[src/rtl/div_if.sv]
// ---------------------------------------------------------------------------
// div_if -- handshake/result bundle between the sequential divider and its
// requester.
//
// Signals:
//   divStart  requester -> divider  start request (sampled in IDLE only)
//   dividend  requester -> divider  32-bit signed dividend
//   divisor   requester -> divider  32-bit signed divisor
//   divBusy   divider -> requester  division in progress
//   divDone   divider -> requester  one-cycle result-valid pulse
//   DivtoHI   divider -> requester  remainder (HI path)
//   DivtoLO   divider -> requester  quotient (LO path)
//   divZero   divider -> requester  divisor-was-zero flag
//
// Modports: master = requester side, slave = divider side.
// ---------------------------------------------------------------------------
interface div_if;
    logic        divStart;
    logic [31:0] dividend;
    logic [31:0] divisor;
    logic        divBusy;
    logic        divDone;
    logic [31:0] DivtoHI;
    logic [31:0] DivtoLO;
    logic        divZero;

    modport master (
        output divStart, dividend, divisor,
        input  divBusy, divDone, DivtoHI, DivtoLO, divZero
    );

    modport slave (
        input  divStart, dividend, divisor,
        output divBusy, divDone, DivtoHI, DivtoLO, divZero
    );
endinterface

[src/rtl/div_seq.sv]
// ---------------------------------------------------------------------------
// div_seq -- 32-bit signed sequential divider, one restoring step per cycle.
//
// Ports:
//   clk    rising-edge clock
//   reset  synchronous active-high reset
//   bus    div_if.slave: divStart/dividend/divisor in,
//          divBusy/divDone/DivtoHI(remainder)/DivtoLO(quotient)/divZero out
//
// Sequence: IDLE -> RUN (32 steps) -> FIX (sign correction, load outputs)
//           -> DONE (divDone pulse) -> IDLE.
//
// Build option DIV_ZERO_EXC_EN: when defined, a zero divisor goes straight
// from IDLE to DONE with DivtoHI=dividend, DivtoLO=0, divZero=1. When not
// defined, a zero divisor runs the normal iteration (magnitude quotient
// all-ones, magnitude remainder |dividend|) and divZero is tied low.
// ---------------------------------------------------------------------------
module div_seq (
    input  logic clk,
    input  logic reset,
    div_if.slave bus
);
    localparam int DATA_W = 32;

    localparam logic [1:0] IDLE = 2'd0;
    localparam logic [1:0] RUN  = 2'd1;
    localparam logic [1:0] FIX  = 2'd2;
    localparam logic [1:0] DONE = 2'd3;

    logic [1:0]          state;
    logic [5:0]          cnt;
    logic                sign_a;
    logic                sign_b;
    logic [DATA_W-1:0]   quo;     // holds |dividend| at start, shifts into quotient
    logic [DATA_W-1:0]   rem;
    logic [DATA_W-1:0]   dvs;
    logic [DATA_W-1:0]   hi;
    logic [DATA_W-1:0]   lo;
    logic [DATA_W:0]     rem_shift;
    logic [DATA_W:0]     trial;
    logic                zero_trap;

    function automatic logic [DATA_W-1:0] neg(input logic [DATA_W-1:0] u);
        return (~u) + DATA_W'(1);
    endfunction

    // Two's-complement magnitude; 0x80000000 maps to unsigned 0x80000000.
    function automatic logic [DATA_W-1:0] mag(input logic signed [DATA_W-1:0] v);
        return v[DATA_W-1] ? neg(v) : v;
    endfunction

    // Restoring step: shift next dividend bit into the partial remainder and
    // trial-subtract; the borrow bit decides the quotient bit.
    always_comb begin
        rem_shift = {rem, quo[DATA_W-1]};
        trial     = rem_shift - {1'b0, dvs};
    end

`ifdef DIV_ZERO_EXC_EN
    logic zero_flag;

    assign zero_trap   = (bus.divisor == '0);
    assign bus.divZero = zero_flag;

    // Flag is refreshed on every accept and otherwise held.
    always_ff @(posedge clk) begin
        if (reset) begin
            zero_flag <= 1'b0;
        end else if (state == IDLE && bus.divStart) begin
            zero_flag <= zero_trap;
        end
    end
`else
    assign zero_trap   = 1'b0;
    assign bus.divZero = 1'b0;
`endif

    always_ff @(posedge clk) begin
        if (reset) begin
            state  <= IDLE;
            cnt    <= '0;
            sign_a <= 1'b0;
            sign_b <= 1'b0;
            quo    <= '0;
            rem    <= '0;
            dvs    <= '0;
            hi     <= '0;
            lo     <= '0;
        end else begin
            case (state)
                IDLE: begin
                    if (bus.divStart) begin
                        if (zero_trap) begin
                            hi    <= bus.dividend;
                            lo    <= '0;
                            state <= DONE;
                        end else begin
                            sign_a <= bus.dividend[DATA_W-1];
                            sign_b <= bus.divisor[DATA_W-1];
                            quo    <= mag(bus.dividend);
                            dvs    <= mag(bus.divisor);
                            rem    <= '0;
                            cnt    <= '0;
                            state  <= RUN;
                        end
                    end
                end
                RUN: begin
                    if (!trial[DATA_W]) begin
                        rem <= trial[DATA_W-1:0];
                        quo <= {quo[DATA_W-2:0], 1'b1};
                    end else begin
                        rem <= rem_shift[DATA_W-1:0];
                        quo <= {quo[DATA_W-2:0], 1'b0};
                    end
                    cnt <= cnt + 6'd1;
                    if (cnt == 6'd31) begin
                        state <= FIX;
                    end
                end
                FIX: begin
                    // Quotient truncates toward zero; remainder follows the dividend.
                    lo    <= (sign_a ^ sign_b) ? neg(quo) : quo;
                    hi    <= sign_a ? neg(rem) : rem;
                    state <= DONE;
                end
                default: begin
                    state <= IDLE;
                end
            endcase
        end
    end

    assign bus.divBusy = (state == RUN) || (state == FIX);
    assign bus.divDone = (state == DONE);
    assign bus.DivtoHI = hi;
    assign bus.DivtoLO = lo;

endmodule

[src/flat_wrapper.sv]
// flat-port wrapper written by rule: the top's interface ports become plain ports
module div_seq_flat 
  (clk, reset, bus_divStart, bus_dividend, bus_divisor, bus_divBusy, bus_divDone, bus_DivtoHI, bus_DivtoLO, bus_divZero);
  div_if bus_i ();
  input  logic clk;
  input  logic reset;
  input wire logic [$bits(bus_i.divStart)-1:0] bus_divStart;
  input wire logic [$bits(bus_i.dividend)-1:0] bus_dividend;
  input wire logic [$bits(bus_i.divisor)-1:0] bus_divisor;
  output wire logic [$bits(bus_i.divBusy)-1:0] bus_divBusy;
  output wire logic [$bits(bus_i.divDone)-1:0] bus_divDone;
  output wire logic [$bits(bus_i.DivtoHI)-1:0] bus_DivtoHI;
  output wire logic [$bits(bus_i.DivtoLO)-1:0] bus_DivtoLO;
  output wire logic [$bits(bus_i.divZero)-1:0] bus_divZero;
  assign bus_i.divStart = bus_divStart;
  assign bus_i.dividend = bus_dividend;
  assign bus_i.divisor = bus_divisor;
  assign bus_divBusy = bus_i.divBusy;
  assign bus_divDone = bus_i.divDone;
  assign bus_DivtoHI = bus_i.DivtoHI;
  assign bus_DivtoLO = bus_i.DivtoLO;
  assign bus_divZero = bus_i.divZero;
  div_seq u_core (.clk(clk), .reset(reset), .bus(bus_i));
endmodule
[config.mk]
export PLATFORM = asap7
export DESIGN_NAME = div_seq_flat
export DESIGN_NICKNAME = d
export VERILOG_FILES = /design/src/rtl/div_if.sv /design/src/rtl/div_seq.sv /design/src/flat_wrapper.sv
export SDC_FILE = /design/constraint.sdc
export NUM_CORES = 1
export LEC_CHECK = 0
export BUFFER_PORTS_ARGS = -buffer_cell BUFx2_ASAP7_75t_R
export CORE_ASPECT_RATIO = 1.2
export CORE_MARGIN = 1.2
export CORE_UTILIZATION = 55
export CORNER = BC
export DETAILED_ROUTE_END_ITERATION = 7
export GPL_ROUTABILITY_DRIVEN = 0
export PLACE_DENSITY = 0.86
export SETUP_SLACK_MARGIN = 40.0
export SLEW_MARGIN = 20
export SYNTH_ARGS = -nofsm -noshare
export SYNTH_HDL_FRONTEND = slang
export SYNTH_SLANG_ARGS = --single-unit
[constraint.sdc]
# times in ps, capacitances in fF
create_clock -name clk -period 320 [get_ports clk]
set_input_delay 16 -clock clk [delete_from_list [all_inputs] [get_ports clk]]
set_output_delay 16 -clock clk [all_outputs]
set_load 2 [all_outputs]
# ---- After elaboration in Yosys (flattened, before gate mapping)
# Index checks and enable logic that the tools add are counted.
# W data, S select, Z words.
dict set report word_totals {
  ff_bits 170
  latchBits 0
  ram_bits 0
  rom_bits 0
  in_bits 67
  out_inout_bits 67
  wordCells 47
  n_memories 0
}
dict set report op_classes {
  addsub 6
  mul 0
  div 0
  order_cmp 0
  n_eq_ne 6
  shifts 0
  n_mux 15
  n_bitwise 5
  reduce_logical 6
}
# op count
set op_table {}
lappend op_table {{$mux W32} 7}
lappend op_table {{$add A32 B1 Y32 const B} 4}
lappend op_table {{$not A32 Y32} 4}
lappend op_table {{$pmux W32 S2} 2}
lappend op_table {{$sub A33 B32 Y33} 1}
lappend op_table {{$pmux W6 S2} 1}
lappend op_table {{$add A6 B1 Y6 const B} 1}
lappend op_table {{$eq A6 B5 Y1 const B} 1}
lappend op_table {{$mux W6} 1}
lappend op_table {{$pmux W2 S3} 1}
lappend op_table {{$reduce_and A2 Y1} 3}
lappend op_table {{$eq A2 B2 Y1 const B} 2}
lappend op_table {{$mux W2} 2}
lappend op_table {{$eq A2 B1 Y1 const B} 1}
lappend op_table {{$logic_not A2 Y1} 1}
lappend op_table {{$ne A2 B1 Y1 const B} 1}
lappend op_table {{$ne A2 B2 Y1 const B} 1}
lappend op_table {{$reduce_bool A2 Y1} 1}
lappend op_table {{$logic_or A1 B1 Y1} 1}
lappend op_table {{$mux W1} 1}
lappend op_table {{$xor A1 B1 Y1} 1}

# ---- Longest topological paths before layout
# Gate-level depths: netlist (run 1).
dict set report depth {
  word_depth 5
  depth_mapped 13
}

# ---- Worst setup path after synthesis (run 1)
# Ideal clock, no wire load.
dict set report synth_timing {
  kind {register to register}
  from {register u_core.rem[0]}
  to {register u_core.rem[22]}
  arrival_time_ps 310.7
  required_time_ps 305.9
  path_slack_ps -4.8
  path_stages_with_launch 14
  path_buffers 2
  cell_sequence {DFFHQNx1 BUFx2 INVx1 FAx1 MAJx2 MAJx2 OA21x2 OAI21x1 AO21x1 AO21x1 XNOR2x2 BUFx2 OR4x1 NAND3x1}
}
dict set report synth_between {
  elab_chain_len 3
}
# item line_no
set synth_rtl {}
lappend synth_rtl {{start: declaration} div_seq.sv:35} ;# logic [DATA_W-1:0] rem;
lappend synth_rtl {{start signal: assignment} div_seq.sv:110} ;# rem <= trial[DATA_W-1:0];
lappend synth_rtl {{start signal: assignment} div_seq.sv:113} ;# rem <= rem_shift[DATA_W-1:0];
lappend synth_rtl {{$sub A33 B32 Y33} div_seq.sv:56} ;# trial = rem_shift - {1'b0, dvs};
lappend synth_rtl {{$mux W32} div_seq.sv:109} ;# if (!trial[DATA_W]) begin
lappend synth_rtl {{$pmux W32 S2} div_seq.sv:90} ;# case (state)
# Every way passes these cells.
# A chain may end at the register's enable or synchronous reset.

# ---- Worst setup path in the final report (run 1)
dict set report layout_timing {
  from {register u_core.dvs[27]}
  to {register u_core.rem[17]}
}
dict set report layout_between {
  elab_chain_len 3
}
# item line_no
set layout_rtl {}
lappend layout_rtl {{start: declaration} div_seq.sv:36} ;# logic [DATA_W-1:0] dvs;
lappend layout_rtl {{start signal: assignment} div_seq.sv:101} ;# dvs <= mag(bus.divisor);
lappend layout_rtl {{$sub A33 B32 Y33} div_seq.sv:56}
lappend layout_rtl {{$mux W32} div_seq.sv:109}
lappend layout_rtl {{$pmux W32 S2} div_seq.sv:90}
# Every way passes these cells.

==> impl_metrics.tcl, run 1 <==
set metrics [dict create \
    rsz0062_at_grt "true" \
    post-dp-hpwl_mm 2.94 \
    grt_use_total_pct 12.0 \
    syn_nets 1508 \
    grt_pass1_vias 12800 \
    max_freq_mhz 3220 \
    die_area_um2 418 \
    n_antenna_cell 0 \
    switching_power_mw 1.22 \
    swShare_pct 32.7 \
    core_um2 319 \
    initial_core_util_pct 56.1 \
    synthArstFlopShare_pct 0 \
    crit_top_cell "AO21x1" \
    drt-total-wl_mm 4.28 \
    period_share_pct 97.1 \
    wl_m4_um 494 \
    total_power_mw 3.74 \
    cts_tree "built" \
    drt_iter0_drc 394 \
    crit_family "compound AO/OA/AOI/OAI gates" \
    ys_top_cells_by_area "DFFHQNx1, XNOR2x2, AO21x1, OA211x2, AND2x2" \
    syn_inst 1440 \
    port_buffers 132 \
    maxCapViolCount 0 \
    setup_viol_count_final 0 \
    wl_per_cell_um 2.34 \
    synth_cell_type_count 45 \
    critPathMaxStageDelay_ps 45 \
    clk_path_buf_depth 2 \
    routed_via_density 7.87 \
    clock_latency_ps 66 \
    leakage_nw 156 \
    ir_drop_mv 10.2 \
    hold_start "bus_divisor[3]" \
    ios 134 \
    synth-warning-count 1 \
    p_int_mw 2.52 \
    syn_avg_cell_area_um2 0.124 \
    critPathLaunchType "flop" \
    timing.rr.start "u_core.dvs[27]" \
    outcome "finished clean" \
    power_frac_comb_pct 48.4 \
    overflow 0 \
    grt_max_degree 66 \
    drc 0 \
    ys.flop_type "DFFHQNx1" \
    crit_fanout 7 \
    crit_arrival_ps 366 \
    slew_violations 0 \
    drive_gt1_share_pct 52.6 \
    ys_ff_latch 170 \
    period_minus_slack_ps 311 \
    die_h_um 22.2 \
    synth_top_cell_area_share_pct 27.7 \
    endpoint_kind "flop" \
    htree_levels 4 \
    pwr-share-seq_pct 27.7 \
    synth.cell_area_um2 179 \
    p_clk_share_pct 24.0 \
    wl_m3_mm 2.20 \
    slew_headroom_pct 51.7 \
    numClockSinks 170 \
    yosysSeqAreaShare_pct 27.7 \
    grt_pass1_wl_mm 6.56 \
    hold_class "input port to flop" \
    cpMaxStageDelayCell "DFFHQNx1" \
    fp-row-count 72 \
    fin_nets 1742 \
    crit_buf_inv 2 \
    die_w_um 18.9 \
    clkTransAtPathRegs_ps 16 \
    crit_start "u_core.dvs[27]" \
    yosysTopAreaCell "DFFHQNx1" \
    worst_pin_slew_ps 155 \
    root_buffer "BUFx4" \
    drt-m2-wl_mm 1.44 \
    worstSetupPathType "flop to flop" \
    powerDensity_mw_per_mm2 17800 \
    vias 14400 \
    path_cells "XNOR2x2, AND2x2, OA21x2, OR4x1, AO21x1, AO21x1, AO21x1, XNOR2x2, BUFx6f, BUFx12f, AND4x1, AO221x1" \
    required_ps 375 \
    cts_buffers 17 \
    finalClockSkew_ps 4.62 \
    drt_first_pass_iters 6 \
    final-hold-violation-count 0 \
    antenna_left 0 \
    area_delta_synth_final_pct 17.0 \
    tns_ps 0 \
]
final timing paths:
check,slack [ps],to,cells past startpoint
max,9,u_core.rem[17],12
min,3,u_core.dvs[3],4
max reg2reg,9,u_core.rem[17],12
min reg2reg,46,u_core.bus.DivtoLO[24],2
cell type report:
class	instances	area, um2
Clock buffer	27	6.33
Clock inverter	3	0.306
Fill cell	1469	110
Inverter	120	5.41
Multi-Input combinational cell	1043	117
Sequential cell	170	49.7
Tap cell	144	4.20
Tie cell	1	0.0437
Timing Repair Buffer	321	26.2
layer usage:
| metal | vias to the layer above | GRT usage, % | part of all wire (%) |
|---|---|---|---|
| M3 | 1077 | 25.7 | 51 |
| M2 | 7678 | 26.0 | 34 |
| M5 | 2 | 3.13 | 3.3 |
| M1 | 5480 | - | - |
| M6 | 0 | 0 | 0.047 |
| M4 | 163 | 3.14 | 12 |
| M7 | - | 0 | 0 |
metrics by stage:
step,cells,hold WS (ps),utilization (%),cell area [um2],setup slack [ps]
finish,1829,2.51,65.6,209,9.29
global route,1829,0.0448,65.6,209,4.17
CTS,1801,0.0916,64.7,206,15.7
detailed placement,1659,39.5,59.6,190,3.76
global placement,1659,39.3,59.6,190,9.67
floorplan,1440,20.7,-,180,17.6
worst register-to-register path, stage by stage (launching register included):
cell	delay (ps)
DFFHQNx1	45
XNOR2x2	33
AND2x2	19
OA21x2	14
OR4x1	30
AO21x1	17
AO21x1	17
AO21x1	20
XNOR2x2	31
BUFx6f	18
BUFx12f	17
AND4x1	23
AO221x1	16
Yosys cell counts, types with 18 or more instances:
cell,n
AND2x2,103
AND3x1,48
AO21x1,158
AO32x1,29
AOI21x1,18
BUFx2,91
DFFHQNx1,170
INVx1,119
MAJx2,19
NAND2x1,68
NOR2x1,25
OA211x2,89
OA21x2,76
OAI21x1,37
OAI22x1,22
OR2x2,30
OR3x1,62
XNOR2x2,117
XOR2x2,51
power by group through the flow:
| stage | sequential (mW) | combinational [mW] | clock (mW) |
|---|---|---|---|
| 2_1_floorplan | 1.04 | 1.44 | 0 |
| 3_5_place_dp | 1.06 | 1.60 | 0 |
| 4_1_cts | 1.03 | 1.74 | 0.895 |
| 3_3_place_gp | 1.06 | 1.58 | 0 |
| 6_report | 1.03 | 1.81 | 0.896 |
| 5_1_grt | 1.04 | 1.86 | 0.921 |
repair_timing:
item,4_1_cts,5_1_grt
cloned,5,0
resized for setup,23,21
setup buffers,20,23
pin swaps,19,18
endpoints found under the hold margin,71,5
setup endpoints to repair,42,45
hold buffers,87,5
layout by cell type, fill, tap and decap left out, types with 51 or more instances in the layout:
cell and n:
OA211x2 89, XOR2x2 51, OA21x2 76, BUFx2 225
NAND2x1 65, DFFHQNx1 158, AND2x2 103, OR3x1 62
INVx1 110, AO21x1 155, XNOR2x2 117, BUFx3 82
cells by family after synthesis:
family                   after synthesis  synth area share, %
AO/OA/AOI/OAI                        466                 28.5
AND/OR/NAND/NOR                      386                 19.6
buffers and inverters                226                 7.38
XOR/XNOR                             171                 15.3
flip-flops                           170                 27.7
adder cells (fa/ha/maj)               20                 1.51
other                                  1               0.0244
registers in the layout, indices dropped and copies added, names as in the netlist:
register / count
u_core.sign_a: 1
u_core.cnt: 6
u_core.rem: 32
u_core.state: 2
u_core.dvs: 32
u_core.sign_b: 1
u_core.bus.DivtoHI: 32
u_core.quo: 32
u_core.bus.DivtoLO: 32
No activity file was read; power rests on OpenSTA's default activity.
==> run 2, diff against run 1 <==
--- a/config.mk
+++ b/config.mk
@@ -10,6 +10,7 @@
 export CORE_MARGIN = 1.2
 export CORE_UTILIZATION = 55
 export CORNER = BC
+export CTS_BUF_LIST = BUFx8_ASAP7_75t_R
 export DETAILED_ROUTE_END_ITERATION = 7
 export GPL_ROUTABILITY_DRIVEN = 0
 export PLACE_DENSITY = 0.86
==> run 2 against run 1 <==
- clock-buffer cell count is 8 lower
- sequential share of layout area is 1.2 points higher
- sequential cell count stayed put
- total power is 10% lower
- utilization is 3.3 points lower
- clock skew is 0.22 ps lower
- combinational power is 5% lower
- via count is 4.9% lower
- routed wire length is 6.2% lower
- non-clock buffer count is 99 lower
- largest cell class unchanged
==> impl_metrics.tcl, run 2 (synthesized netlist as in run 1, its figures left out) <==
set metrics [dict create \
    outcome "finished clean" \
    fin_hold_ws_ps 1.69 \
    antenna_left 0 \
    maxCapViolCount 0 \
    wl_per_cell_um 2.32 \
    tns_ps 0 \
    fin_nets 1643 \
    hold_class "input port to flop" \
    cpMaxStageDelayCell "DFFHQNx1" \
    fillers 1612 \
    die_w_um 18.9 \
    utilization_pct 62.3 \
    routed_via_density 7.92 \
    crit_start "u_core.dvs[0]" \
    rsz0062_at_grt "true" \
    crit_buf_inv 2 \
    drive_gt1_share_pct 49.1 \
    core_um2 319 \
    powerDensity_mw_per_mm2 16800 \
    ios 134 \
    setup_viol_count_final 0 \
    clkTransAtPathRegs_ps 15 \
    drt-total-wl_mm 4.02 \
    grt_pass1_vias 12300 \
    fp-row-count 72 \
    final-hold-violation-count 0 \
    grt_use_total_pct 11.4 \
    die_h_um 22.2 \
    cts_tree "built" \
    port_buffers 132 \
    required_ps 365 \
    ir_drop_mv 7.11 \
    cp.depth 13 \
    reg2regPathDepth 13 \
    r2r_end "u_core.rem[6]" \
    crit_arrival_ps 356 \
    area_delta_synth_final_pct 11.1 \
    numClockSinks 170 \
    crit_top_cell "MAJx2" \
    postLayoutSetupSlackWorst_ps 8.76 \
    rrSetupSlack_ps 9 \
    htree_levels 4 \
    drt_iter0_drc 343 \
    cp-endpoint "u_core.rem[6]" \
    final_common_cell "DFFHQNx1" \
    clock_latency_ps 51 \
    slew_violations 0 \
    clk_path_buf_depth 2 \
    dp_cells 1659 \
    grt_max_degree 66 \
    drc 0 \
    period_minus_slack_ps 311 \
    grt_pass1_wl_mm 6.24 \
    initial_core_util_pct 56.1 \
    finalNonFillerCells 1730 \
    regArea_um2 49.7 \
    overflow 0 \
    slew_headroom_pct 50.5 \
    multi_input_area_um2 117 \
    final_cell_mix "DFFHQNx1, AO21x1, BUFx2, XNOR2x2, INVx1" \
    period_share_pct 97.3 \
    critPathLaunchType "flop" \
    dp_slack_ps 3.76 \
    cts_buffers 17 \
    n_antenna_cell 0 \
    endpoint_kind "flop" \
    path_cells "INVx2, NAND2x2, FAx1, MAJx2, MAJx2, OA21x2, OAI21x1, AO21x2, AO21x1, XNOR2x2, BUFx12f, OR3x1, AO32x1" \
    critPathMaxStageDelay_ps 42 \
    crit_fanout 23 \
    worstSetupPathType "flop to flop" \
    die_area_um2 418 \
    max_freq_mhz 3210 \
    drt_first_pass_iters 4 \
    finalClockSkew_ps 4.40 \
    post-dp-hpwl_mm 2.94 \
    vias 13700 \
    crit_family "compound AO/OA/AOI/OAI gates" \
    root_buffer "BUFx8" \
    timing.rr.start "u_core.dvs[0]" \
    worst_pin_slew_ps 159 \
    leakage_nw 146 \
]
-- run 2: worst min-delay path by stage --
stage | from | to | slack, ps | cells past startpoint
final | bus_divisor[22] | u_core.dvs[22] | 2 | 4
after global routing | bus_dividend[29] | u_core.quo[31] | 0.04 | 4
after CTS | bus_divisor[0] | u_core.dvs[0] | 0.06 | 3
after detailed placement | bus_divStart | u_core.state[0] | 40 | 3
after global placement | bus_divStart | u_core.state[0] | 39 | 3
after floorplan | bus_divStart | u_core.state[0] | 21 | 2
-- run 2: worst reg2reg max path, stage delays in order, from the launching register on --
cell,delay (ps)
DFFHQNx1,42
INVx2,11
NAND2x2,11
FAx1,20
MAJx2,25
MAJx2,21
OA21x2,20
OAI21x1,12
AO21x2,17
AO21x1,16
XNOR2x2,37
BUFx12f,22
OR3x1,30
AO32x1,21
-- run 2: where the power goes --
group	switching [mW]	total (mW)	leakage (nW)	internal, mW
clock network	0.311	0.598	3.54	0.287
logic	0.775	1.72	114	0.943
registers	0.0935	1.03	28.1	0.940
total	1.18	3.35	146	2.17
-- run 2: area by class of cell --
cell class                 count  share of cell area [%]
multi-input combinational   1043                    58.9
sequential                   170                    25.0
timing repair buffer         222                    9.13
inverter                     120                    2.70
tap                          144                    2.11
clock buffer                  19                    1.67
clock inverter                11                   0.455
tie                            1                  0.0220
-- run 2: through the flow --
| step | total power, mW | instance area (um2) |
|---|---|---|
| 5_1_grt | 3.43 | 199 |
| 2_1_floorplan | 2.48 | 180 |
| 6_report | 3.35 | 199 |
| 3_5_place_dp | 2.66 | 190 |
| 4_1_cts | 3.31 | 198 |
| 3_3_place_gp | 2.64 | 190 |
-- run 2: what timing repair did --
item                                   4_1_cts  5_1_grt
setup endpoints to repair                   40       37
gates resized for setup                     15       10
hold buffers                                 9        3
endpoints found under the hold margin        7        3
pin swaps                                   16        5
setup buffers                               20        7
cloned                                       2        0
-- run 2: metal layers --
metal  vias to the layer above  track usage (%)  wire length (um)
M1                        5282                -                 -
M2                        7333             24.8              1400
M3                         945             24.4              2060
M4                         138             2.79               430
M5                           0             3.11               123
M6                           0                0                 0
M7                           -                0                 0
==> run 3, diff against run 2 <==
--- a/config.mk
+++ b/config.mk
@@ -6,9 +6,11 @@
 export NUM_CORES = 1
 export LEC_CHECK = 0
 export BUFFER_PORTS_ARGS = -buffer_cell BUFx2_ASAP7_75t_R
+export CELL_PAD_IN_SITES_DETAIL_PLACEMENT = 1
+export CELL_PAD_IN_SITES_GLOBAL_PLACEMENT = 1
 export CORE_ASPECT_RATIO = 1.2
 export CORE_MARGIN = 1.2
-export CORE_UTILIZATION = 55
+export CORE_UTILIZATION = 44
 export CORNER = BC
 export CTS_BUF_LIST = BUFx8_ASAP7_75t_R
 export DETAILED_ROUTE_END_ITERATION = 7
==> run 3 against run 2 <==
- largest cell class unchanged
- highest routed layer unchanged
- worst hold slack better by 0.10 ps
- via count is 3.1% higher
- routed wire length is 15% higher
- final cell count is 3.2% higher
- clock-buffer cell count stayed put
- register-to-register slack better by 2 ps
- global-route usage is 0.59 points lower
- combinational power is 3% higher
- clock skew is 2.6 ps higher
- worst setup slack better by 1.8 ps
- critical endpoint is now u_core.rem[24]
- utilization is 11 points lower
- sequential cell count stayed put
==> impl_metrics.tcl, run 3 (synthesized netlist as in run 1, its figures left out) <==
set metrics [dict create \
    crit_arrival_ps 352 \
    grt_pass1_wl_mm 7.07 \
    endpoint_kind "flop" \
    clock_latency_ps 55 \
    worst_pin_slew_ps 153 \
    tns_ps 0 \
    period_share_pct 96.7 \
    core_um2 402 \
    vias 14100 \
    fin_nets 1678 \
    crit_top_cell "MAJx2" \
    rsz0062_at_grt "true" \
    die_w_um 20.8 \
    cts_buffers 17 \
    powerDensity_mw_per_mm2 17100 \
    final_cell_mix "DFFHQNx1, AO21x1, BUFx2, XNOR2x2, INVx1" \
    timing.rr.start "u_core.dvs[0]" \
    grt_pass1_vias 13200 \
    postPlaceCellArea_um2 193 \
    numClockSinks 170 \
    max_freq_mhz 3230 \
    gr-usage-m2_pct 24.2 \
    drive_gt1_share_pct 49.8 \
    overflow 0 \
    initial_core_util_pct 44.6 \
    root_buffer "BUFx8" \
    wl_per_cell_um 2.59 \
    drt-total-wl_mm 4.62 \
    use_m4_pct 2.96 \
    htree_levels 4 \
    finalClockSkew_ps 6.97 \
    port_buffers 132 \
    area_delta_synth_final_pct 14.0 \
    outcome "finished clean" \
    path_cells "INVx2, NAND2x2, FAx1, MAJx2, MAJx2, OA21x2, OAI21x1, AO21x2, AO21x1, XNOR2x2, BUFx6f, OR5x1, NAND3x1" \
    worstSetupPathType "flop to flop" \
    swShare_pct 36.5 \
    drc 0 \
    setup_viol_count_final 0 \
    grt_use_total_pct 10.8 \
    crit_start "u_core.dvs[0]" \
    crit_fanout 5 \
    hold_class "input port to flop" \
    crit_buf_inv 2 \
    p_int_mw 2.21 \
    use_m3_pct 23.1 \
    post-dp-hpwl_mm 3.44 \
    final_common_cell "DFFHQNx1" \
    fp-row-count 81 \
    ios 134 \
    slew_headroom_pct 52.3 \
    power_frac_comb_pct 51.2 \
    pwr-share-seq_pct 29.5 \
    period_minus_slack_ps 309 \
    grt_max_degree 60 \
    p_clk_share_pct 19.3 \
    hold_start "bus_divisor[19]" \
    n_antenna_cell 0 \
    clkTransAtPathRegs_ps 16 \
    critPathMaxStageDelay_ps 43 \
    die_h_um 24.5 \
    crit_family "compound AO/OA/AOI/OAI gates" \
    slew_violations 0 \
    clk_path_buf_depth 2 \
    antenna_left 0 \
    cts_tree "built" \
    grt_most_used_layer "M2" \
    maxCapViolCount 0 \
    fin_area_um2 204 \
    cpMaxStageDelayCell "DFFHQNx1" \
    drt_iter0_drc 356 \
    die_area_um2 510 \
    drt_first_pass_iters 4 \
    routed_via_density 7.91 \
    leakage_nw 150 \
    switching_power_mw 1.27 \
    ir_drop_mv 4.44 \
    required_ps 362 \
    final-hold-violation-count 0 \
    critPathLaunchType "flop" \
]
## run 3: changes by cell type in the layout (fill, tap and decap cells not counted), sizes merged
cell	delta
BUF	+35
INV	-4
CKINVDC	+6
## run 3: worst paths after layout
check	to	slack [ps]	cells after the start
max	u_core.rem[24]	11	13
max reg2reg	u_core.rem[24]	11	13
min reg2reg	u_core.bus.DivtoLO[17]	46	2
min	u_core.dvs[19]	2	3
## run 3: tightest hold or removal path: stages
cell	delay, ps
BUFx2	11
XOR2x2	18
OA211x2	21
## run 3: power by group through the flow
stage / logic, mW / clock network, mW / registers [mW]
global route: 1.84 / 0.697 / 1.03
CTS: 1.75 / 0.672 / 1.03
finish: 1.78 / 0.670 / 1.03
detailed placement: 1.65 / 0 / 1.05
global placement: 1.63 / 0 / 1.05
floorplan: 1.44 / 0 / 1.04
## run 3: timing repair
action | in CTS | in global routing
gates cloned | 3 | 0
endpoints found under the setup margin | 45 | 40
hold buffers | 16 | 2
setup buffers | 22 | 8
pin swaps | 15 | 11
resized for setup | 16 | 5
endpoints found under the hold margin | 10 | 2
## run 3: per-stage QoR
stage               cells  setup slack [ps]  total power [mW]  hold WS, ps  util, %
CTS                  1775              15.4              3.45        0.197     50.6
floorplan            1440              17.6              2.48         20.7        -
global route         1785              4.34              3.57        0.220     50.8
detailed placement   1702              2.67              2.70         39.8     48.0
finish               1785              10.6              3.48         1.80     50.8
global placement     1702              6.92              2.68         39.0     48.0
## run 3: routing by layer
layer  routed length, um  vias up
M1                     -     5354
M2                  1740     7881
M3                  2350      791
M4                   440       93
M5                    89        0
M6                     0        0
M7                     0        -
## run 3: area by class of cell
class	count	area, um2
fillers	2755	197
clock inverters	13	2.73
inverters	120	5.35
clock buffers	19	3.32
multi-input cells	1043	117
tie cells	1	0.0437
well taps	162	4.72
flip-flops and latches	170	49.6
repair buffers	257	20.9
